[config.mk]
export PLATFORM = ihp-sg13g2
export DESIGN_NAME = tsc_cache
export DESIGN_NICKNAME = d
export VERILOG_FILES = /design/src/rtl/tsc_cache.sv
export SDC_FILE = /design/constraint.sdc
export NUM_CORES = 1
export LEC_CHECK = 0
export ABC_AREA = 1
export BUFFER_PORTS_ARGS = -buffer_cell sg13g2_buf_2
export CAP_MARGIN = 0
export CORE_MARGIN = 20
export CORE_UTILIZATION = 55
export CTS_CLUSTER_DIAMETER = 150
export DETAILED_ROUTE_END_ITERATION = 10
export PLACE_DENSITY_LB_ADDON = 0.2
export RECOVER_POWER = 50
export SYNTH_ARGS = -nofsm -noshare
export SYNTH_HDL_FRONTEND = slang
export SYNTH_SLANG_ARGS = --single-unit
[constraint.sdc]
create_clock -name clk -period 1.9 [get_ports clk]
set_clock_uncertainty 0.1 [all_clocks]
set_input_delay 0.095 -clock clk [delete_from_list [all_inputs] [get_ports clk]]
set_output_delay 0.095 -clock clk [all_outputs]
set_load 0.02 [all_outputs]
[src/rtl/tsc_cache.sv]
// Direct-mapped, write-through, no-write-allocate cache for the TSC CPU memory port.
// Read hits complete in the same cycle; misses refill a whole line with one req/ack beat.
module tsc_cache #(
  parameter int WORD_SIZE      = 16,
  parameter int NUM_LINES      = 4,
  parameter int WORDS_PER_LINE = 4
) (
  input  logic                                clk,
  input  logic                                reset,
  input  logic                                cpu_read,
  input  logic                                cpu_write,
  input  logic [WORD_SIZE-1:0]                cpu_addr,
  input  logic [WORD_SIZE-1:0]                cpu_wdata,
  output logic [WORD_SIZE-1:0]                cpu_rdata,
  output logic                                cpu_ready,
  input  logic                                flush,
  output logic                                mem_req,
  output logic                                mem_we,
  output logic [WORD_SIZE-1:0]                mem_addr,
  output logic [WORD_SIZE-1:0]                mem_wdata,
  input  logic [WORD_SIZE*WORDS_PER_LINE-1:0] mem_rdata,
  input  logic                                mem_ack,
  output logic [WORD_SIZE-1:0]                hit_count,
  output logic [WORD_SIZE-1:0]                miss_count
);
  localparam int IDX_BITS = $clog2(NUM_LINES);
  localparam int OFF_BITS = $clog2(WORDS_PER_LINE);
  localparam int TAG_BITS = WORD_SIZE - IDX_BITS - OFF_BITS;
  localparam logic [WORD_SIZE-1:0] SAT = '1;
  localparam logic [WORD_SIZE-1:0] ONE = 1;

  typedef enum logic [1:0] {IDLE, FILL, WRITE} state_t;

  state_t               state_reg, state_next;
  logic [NUM_LINES-1:0] valid_reg;
  logic [TAG_BITS-1:0]  tag_reg   [NUM_LINES];
  logic [WORD_SIZE-1:0] words_reg [NUM_LINES][WORDS_PER_LINE];
  logic                 refilled_reg;
  logic [WORD_SIZE-1:0] hit_reg, miss_reg;
  logic [WORD_SIZE-1:0] mem_addr_reg, mem_wdata_reg;

  logic [TAG_BITS-1:0]  cpu_tag, fill_tag;
  logic [IDX_BITS-1:0]  cpu_idx, fill_idx;
  logic [OFF_BITS-1:0]  cpu_off;
  logic                 hit;
  logic [WORD_SIZE-1:0] fill_words [WORDS_PER_LINE];
  logic                 ready_int, rd_hit, rd_miss, start_write, fill_done, write_done, flush_now;

  assign cpu_tag  = cpu_addr[WORD_SIZE-1 -: TAG_BITS];
  assign cpu_idx  = cpu_addr[OFF_BITS +: IDX_BITS];
  assign cpu_off  = cpu_addr[OFF_BITS-1:0];
  // The refill target comes from the latched line address, not the live CPU bus.
  assign fill_tag = mem_addr_reg[WORD_SIZE-1 -: TAG_BITS];
  assign fill_idx = mem_addr_reg[OFF_BITS +: IDX_BITS];
  assign hit      = valid_reg[cpu_idx] && (tag_reg[cpu_idx] == cpu_tag);

  for (genvar gi = 0; gi < WORDS_PER_LINE; gi++) begin : g_unpack
    assign fill_words[gi] = mem_rdata[gi*WORD_SIZE +: WORD_SIZE];
  end

  always_comb begin
    state_next  = state_reg;
    ready_int   = 1'b0;
    rd_hit      = 1'b0;
    rd_miss     = 1'b0;
    start_write = 1'b0;
    fill_done   = 1'b0;
    write_done  = 1'b0;
    flush_now   = 1'b0;
    case (state_reg)
      IDLE: begin
        if (flush) begin
          flush_now = 1'b1;
        end else if (cpu_write) begin
          start_write = 1'b1;
          state_next  = WRITE;
        end else if (cpu_read) begin
          if (hit) begin
            ready_int = 1'b1;
            rd_hit    = 1'b1;
          end else begin
            rd_miss    = 1'b1;
            state_next = FILL;
          end
        end
      end
      FILL: begin
        if (mem_ack) begin
          fill_done  = 1'b1;
          state_next = IDLE;
        end
      end
      WRITE: begin
        if (mem_ack) begin
          write_done = 1'b1;
          ready_int  = 1'b1;
          state_next = IDLE;
        end
      end
      default: state_next = IDLE;
    endcase
  end

  assign cpu_ready  = ready_int && !reset;
  assign cpu_rdata  = (rd_hit && !reset) ? words_reg[cpu_idx][cpu_off] : '0;
  assign mem_req    = (state_reg != IDLE) && !reset;
  assign mem_we     = (state_reg == WRITE) && !reset;
  assign mem_addr   = mem_addr_reg;
  assign mem_wdata  = mem_wdata_reg;
  assign hit_count  = hit_reg;
  assign miss_count = miss_reg;

  always_ff @(posedge clk) begin
    if (reset) begin
      state_reg     <= IDLE;
      valid_reg     <= '0;
      refilled_reg  <= 1'b0;
      hit_reg       <= '0;
      miss_reg      <= '0;
      mem_addr_reg  <= '0;
      mem_wdata_reg <= '0;
    end else begin
      state_reg <= state_next;
      if (flush_now)
        valid_reg <= '0;
      else if (fill_done)
        valid_reg[fill_idx] <= 1'b1;
      // The first hit after a refill is the replayed miss, so it is not counted again.
      if (fill_done)
        refilled_reg <= 1'b1;
      else if (ready_int)
        refilled_reg <= 1'b0;
      if (rd_hit && !refilled_reg && hit_reg != SAT)
        hit_reg <= hit_reg + ONE;
      if (rd_miss && miss_reg != SAT)
        miss_reg <= miss_reg + ONE;
      if (rd_miss) begin
        mem_addr_reg <= {cpu_tag, cpu_idx, {OFF_BITS{1'b0}}};
      end else if (start_write) begin
        mem_addr_reg  <= cpu_addr;
        mem_wdata_reg <= cpu_wdata;
      end
    end
  end

  always_ff @(posedge clk) begin
    if (!reset) begin
      if (fill_done) begin
        tag_reg[fill_idx] <= fill_tag;
        for (int k = 0; k < WORDS_PER_LINE; k++)
          words_reg[fill_idx][k] <= fill_words[k];
      end else if (write_done && hit) begin
        words_reg[cpu_idx][cpu_off] <= mem_wdata_reg;
      end
    end
  end
endmodule

==> impl_metrics.toml, run 1 <==
[clock_tree]
clock_tree.htree_level_count = 3
cts_made_buffers = 56
clkSlewWorstSetupHoldPaths_ns = 0.03
clk-insertion-delay-late_ns = 0.34
tritoncts = "done"
clk_root_buffer_cell = "buf_8"
cts.sinks = 375
clock_tree.buffer_depth = 3

[setup_path]
timing.critical_path.slowest_stage_cell = "dfrbpq_2"
beginning_of_the_worst_register_to_register_path = "tag_reg[3][2]"
r2r_slack_ns = -0.18
path_cells = "nand2_2 > nand3_1 > nand2_2 > buf_1 > buf_1 > buf_1 > nand2_1 > nand2_1 > nor2b_1 > nand2_1 > nor2_1 > nand3_1 > buf_1 > nand2_2 > nand2_2 > nor2_2 > buf_2 > buf_8 > buf_16 > nand3_1 > nand2_2"
cp-start-kind = "flop"
path_common_cell = "nand2_2"
critical_path_required_ns = 2.02
worst_reg_to_reg_cells = 21
cp_top_family = "simple AND/OR/NAND/NOR gates"
max_stage_delay_ns = 0.19
critical_path.n_buffers_inverters = 7
critical_path.endpoint_type = "flop"
critical_path_class = "flop to flop"
worst_ep_arrival_time_ns = 2.20
cp.depth = 21
r2r_end = "words_reg[2][62]"
cp-endpoint = "words_reg[2][62]"
worst_setup_path_startpoint = "tag_reg[3][2]"
timing.critical_path.fanout_max = 8

[placement]
placed_cells_incl_taps = 3475
port_buffers = 184
place_hpwl_um = 73700
placed_cell_area_um2 = 45700
gp_congestion = 0.561

[route]
finalWirelength_um = 96600
metal2Wirelength_um = 50000
detail_route.first_pass.iterations = 5
wl_per_cell_um = 26.1
post_drt_via_cell_ratio = 5.62
metal3WireLength_um = 41600
dr_total_vias = 20700
remaining_drc_errors = 0
drtIter0Drc = 1201
wl_metal4_um = 4970
antenna_left = 0

[floorplan]
io_pins = 185
design.core.area_um2 = 72900
design.die.area_um2 = 97300
rows = 71
chipWidth_um = 312
start_util = 0.558
die-height_um = 312
taps = 0

[finish]
stdcell_count = 3694
fillerInstances = 3424
multi_input_gate_area_in_the_final_layout_um2 = 17600
largest_register_ffs = 256
final_area_um2 = 52000
ff_latch_area_um2 = 18400
final_nets = 3796
diodes = 0
flow.area_growth_from_synthesis_pct = 28.0
post_route_cells_drive_above_1_share = 0.245

[power]
p_leak_nw = 1700
total_power_mw = 23.5
power.density_nw_per_um2 = 451
ir_drop_mv = 31.0

[synth]
number_of_different_library_cells_in_the_post_synthesis_netlist = 31
synth_top_area_cell = "dfrbpq_1"
syn-mean-instance-area_um2 = 15.2
number_of_warnings_reported_in_the_yosys_synthesis_log = 1
synthMostInstantiatedCell = "nand2_1"
yosys_most_used_dff = "dfrbpq_1"
postSynthRegisterBits = 375
post_synthesis_sequential_area_ratio = 0.452
synth_area_leaders = "dfrbpq_1 (45%), nand2_1 (11%), nand3_1 (9.1%)"
syn_area_um2 = 40700
ys_top_cells_by_count = "nand2_1 (590), nand3_1 (410), dfrbpq_1 (375)"
synthDominantCellAreaShare = 0.452
synth_cells = 2681

[job]
maxCapViolations = 0

[global_routing]
initial_antenna_violation_count = 0
global_route.overflow_total = 0
number_of_global_route_vias_before_repair = 20700
grt_first_pass_wirelength_um = 144000
gr-usage-all-layers = 0.125
grt_max_degree = 9

[sta]
final-hold-violation-count = 0
grt_setup_unrepaired = "true"
finalWorstSetupSlack_ns = -0.181
fmax_mhz = 481
fanout_violations = 0
slew_violations = 0
tcrit_tclk_final = 1.10
final_period_minus_worst_setup_slack_ns = 2.08
worstMarginPinSlew_ns = 0.457
timing.max_slew.rel_slack = 0.818
setup_viol_count_final = 274

[min_path]
worst_hold_path.num_cells = 5
min-delay-path-class = "input port to flop"

[status]
failed_checks = "setup timing"
outcome = "complete, but fails checks"
==> worst min-delay path, stage by stage <==
cell and delay (ns):
buf_2 0.06, nand2_1 0.07, nand2_2 0.09, nand3_1 0.06
nand2_1 0.04
==> cell usage in the layout (no fill, tap or decap), drive strengths merged <==
cell type / Yosys / final
and2: 1 / 1
tiehi: 1 / 375
nand3: 410 / 410
nor3: 16 / 16
dfrbpq: 375 / 375
nand4: 12 / 12
xnor2: 6 / 6
a22oi: 32 / 32
a21oi: 136 / 136
nor2b: 19 / 19
nor2: 81 / 81
nor4: 1 / 1
nand2b: 147 / 147
nand2: 915 / 915
dlygate4sd3: 0 / 97
and3: 1 / 1
xor2: 3 / 3
o21ai: 156 / 156
nand3b: 3 / 3
buf: 226 / 767
inv: 140 / 141
==> layer usage <==
layer   GRT usage  part of all wire  vias to the layer above
Metal1          -                 -                    10600
Metal4    0.00515             0.051                        0
Metal2      0.311              0.52                     9453
Metal3      0.198              0.43                      690
Metal5          0                 0                        -
==> kinds of logic after synthesis <==
logic type	count (synthesis)	share of synthesized area
other	1	0.000178
AND/OR/NAND/NOR	1606	0.346
buffers and inverters	366	0.125
XOR/XNOR	9	0.00321
AO/OA/AOI/OAI	324	0.0737
flip-flops	375	0.452
==> cell type report <==
class                      count  area share
sequential                   375       0.353
clock buffer                  57      0.0459
tie                          375      0.0523
clock inverter                 1    0.000105
timing repair buffer         807       0.195
multi-input combinational   1939       0.338
inverter                     140      0.0154
==> where the power goes <==
part / switching [mW] / internal [mW] / total [mW]
combinational: 1.87 / 1.92 / 3.79
sequential: 0.591 / 12.8 / 13.4
clock: 2.31 / 4.00 / 6.31
==> metrics by stage <==
stage	setup slack (ns)	hold slack, ns	util	setup TNS, ns
2_1_floorplan	0.107	0.107	-	0
3_3_place_gp	-0.333	0.176	0.627	-73.49
3_5_place_dp	-0.379	0.181	0.627	-82.20
4_1_cts	-0.170	0.00308	0.693	-25.06
5_1_grt	-0.333	0.00515	0.714	-81.67
6_report	-0.181	0.0171	0.714	-31.80
==> worst min-delay path by stage <==
stage | startpoint | endpoint
6_report | mem_rdata[52] | words_reg[0][4]
5_1_grt | mem_rdata[52] | words_reg[0][4]
3_5_place_dp | words_reg[3][63] | words_reg[3][63]
4_1_cts | mem_rdata[29] | words_reg[2][45]
2_1_floorplan | cpu_read | state_reg[0]
3_3_place_gp | words_reg[3][34] | words_reg[3][34]
==> timing repair <==
action / 4_1_cts / 5_1_grt
hold buffers: 95 / 2
endpoints found under the setup margin: 275 / 357
setup buffers: 38 / 35
endpoints found under the hold margin: 259 / 5
pin swaps: 28 / 45
resized for setup: 93 / 189
Note: power is estimated with default switching activity, not from simulation.
==> run 2: changes to the inputs <==
--- a/config.mk
+++ b/config.mk
@@ -5,11 +5,10 @@
 export SDC_FILE = /design/constraint.sdc
 export NUM_CORES = 1
 export LEC_CHECK = 0
-export ABC_AREA = 1
 export BUFFER_PORTS_ARGS = -buffer_cell sg13g2_buf_2
 export CAP_MARGIN = 0
 export CORE_MARGIN = 20
-export CORE_UTILIZATION = 55
+export CORE_UTILIZATION = 45
 export CTS_CLUSTER_DIAMETER = 150
 export DETAILED_ROUTE_END_ITERATION = 10
 export PLACE_DENSITY_LB_ADDON = 0.2
==> impl_metrics.toml, run 2 <==
[finish]
mostFrequentLayoutCell = "tiehi"
largest_register_ffs = 256
post_route_cells_drive_above_1_share = 0.182
final_area_um2 = 48800
fillerInstances = 3939
postLayoutCoreUtil = 0.612
ff_latch_area_um2 = 18400
flow.area_growth_from_synthesis_pct = 33.0
diodes = 0
multi_input_gate_area_in_the_final_layout_um2 = 14500
layout.cells.most_common_list = "tiehi (375), dfrbpq_1 (371), nor2_1 (297)"
final_nets = 2949
stdcell_count = 2847

[synth]
yosys_most_used_dff = "dfrbpq_1"
post_synth_xor_area_fraction = 0.0138
postSynthRegisterBits = 375
syn_area_um2 = 36700
synth_top_area_cell = "dfrbpq_1"
ys_top_cells_by_count = "dfrbpq_1 (375), nor2_1 (321), inv_1 (275)"
synth_cells = 1946
synth_mux_area_frac = 0.126
number_of_different_library_cells_in_the_post_synthesis_netlist = 38
synthMostInstantiatedCell = "dfrbpq_1"
synthDominantCellAreaShare = 0.500
syn-mean-instance-area_um2 = 18.9
post_synthesis_sequential_area_ratio = 0.500
number_of_warnings_reported_in_the_yosys_synthesis_log = 1
combinational_family_with_the_most_area_after_synthesis = "simple AND/OR/NAND/NOR gates"
synth_compound_gate_area_share = 0.116
synth-simple-area-share = 0.132
synth_area_leaders = "dfrbpq_1 (50%), a221oi_1 (10%), mux4_1 (9.1%)"

[global_routing]
grt_first_pass_wirelength_um = 138000
number_of_global_route_vias_before_repair = 17700
global_route.overflow_total = 0
grt_max_degree = 9
gr-usage-all-layers = 0.113
initial_antenna_violation_count = 0

[floorplan]
rows = 74
io_pins = 185
taps = 0
design.core.area_um2 = 79800
start_util = 0.460
die-height_um = 326
chipWidth_um = 326
design.die.area_um2 = 106000

[setup_path]
critical_path.endpoint_type = "flop"
cp_top_family = "simple AND/OR/NAND/NOR gates"
worst_ep_arrival_time_ns = 2.12
timing.critical_path.slowest_stage_cell = "mux4_1"
max_stage_delay_ns = 0.20
path_common_cell = "buf_4"
cp-start-kind = "flop"
critical_path_required_ns = 1.92
critical_path.n_buffers_inverters = 4
timing.critical_path.fanout_max = 7
path_cells = "mux4_1 > xnor2_1 > nand3_1 > nor4_2 > nand4_1 > buf_4 > o21ai_1 > buf_4 > nand2_2 > buf_8 > buf_16 > a221oi_1"
critical_path_class = "flop to flop"

[placement]
placed_cell_area_um2 = 42100
gp_congestion = 0.525
placed_cells_incl_taps = 2640
port_buffers = 184
place_hpwl_um = 72400

[route]
wl_per_cell_um = 33.1
finalWirelength_um = 94400
drtIter0Drc = 1064
detail_route.first_pass.iterations = 5
remaining_drc_errors = 0
post_drt_via_cell_ratio = 6.03
dr_total_vias = 17200
antenna_left = 0

[sta]
finalWorstSetupSlack_ns = -0.192
final_period_minus_worst_setup_slack_ns = 2.09
timing.max_slew.rel_slack = 0.857
tcrit_tclk_final = 1.10
fmax_mhz = 478
grt_setup_unrepaired = "true"
fanout_violations = 0
setup_viol_count_final = 273
slew_violations = 0
tns_ns = -32.32
worstMarginPinSlew_ns = 0.359
worst_hold_slack_ns = 0.0484
final-hold-violation-count = 0

[clock_tree]
cts.sinks = 375
clk-insertion-delay-late_ns = 0.28
clkSlewWorstSetupHoldPaths_ns = 0.03
cts_made_buffers = 56
clk_root_buffer_cell = "buf_16"
clock_tree.htree_level_count = 3
tritoncts = "done"
clock_tree.buffer_depth = 3

[power]
power.density_nw_per_um2 = 403
p_leak_nw = 2340
ir_drop_mv = 7.20

[status]
failed_checks = "setup timing"
outcome = "complete, but fails checks"

[min_path]
min-delay-path-class = "input port to flop"

[job]
maxCapViolations = 0
## run 2: changes by cell type in the layout (fill, tap and decap cells not counted), sizes merged, moves of 91 or more
cell,previous run,this run
nand2,915,89
a221oi,0,258
a21oi,136,45
nor2,81,365
nand3,410,16
buf,767,634
inv,141,276
o21ai,156,8
nand2b,147,24
## run 2: cell families (layout without fill, tap and decap cells)
family / after synthesis / count (layout)
AOI/OAI and AO/OA: 315 / 315
xor gates and xnor gates: 35 / 35
buffers and inverters: 479 / 1006
DFF: 375 / 375
muxes: 158 / 158
other: 1 / 375
and+or+nand+nor: 583 / 583
## run 2: worst paths after layout
kind,cells past startpoint,startpoint,endpoint,slack [ns]
worst min register to register,2,valid_reg[1],valid_reg[1],0.19
worst max-delay path,12,tag_reg[3][5],words_reg[1][8],-0.19
worst min-delay path,3,flush,valid_reg[1],0.05
worst max register to register,12,tag_reg[3][5],words_reg[1][8],-0.19
## run 2: area by class of cell
class | instances | share of cell area
Inverter | 275 | 0.0307
Tie cell | 375 | 0.0558
Timing Repair Buffer | 673 | 0.187
Multi-Input combinational cell | 1091 | 0.297
Sequential cell | 375 | 0.377
Clock inverter | 1 | 0.000112
Clock buffer | 57 | 0.0530
## run 2: what timing repair did
item                       4_1_cts  5_1_grt
setup endpoints to repair      273      305
hold endpoints to repair       289        0
cloned                           0        0
pin swaps                      105       59
resized for setup              120      114
setup buffers                   37       22
hold buffers                    96        0
## run 2: stage by stage
step	worst slack [ns]	power, mW
6_report	-0.192	19.7
5_1_grt	-0.358	20.1
4_1_cts	-0.216	19.6
3_5_place_dp	-0.396	12.8
3_3_place_gp	-0.321	12.7
2_1_floorplan	0.0504	12.3
## run 2: worst register-to-register path, stage delays in order, from the launching register on
cell and delay (ns):
dfrbpq_1 0.18, mux4_1 0.20, xnor2_1 0.14, nand3_1 0.13, nor4_2 0.20, nand4_1 0.16
buf_4 0.13, o21ai_1 0.10, buf_4 0.15, nand2_2 0.09, buf_8 0.11, buf_16 0.08
a221oi_1 0.16
## run 2: where the power goes
part	internal, mW	switching [mW]	total, mW
logic	0.926	0.739	1.67
registers	11.0	0.267	11.2
clock network	4.36	2.41	6.78
total	16.3	3.41	19.7
## run 2: routing by layer
metal | vias to the layer above | global-route usage | routed length, um
Metal3 | 502 | 0.191 | 44100
Metal4 | 8 | 0.00247 | 3450
Metal2 | 8068 | 0.266 | 46700
Metal5 | - | 0 | 90
Metal1 | 8591 | - | -
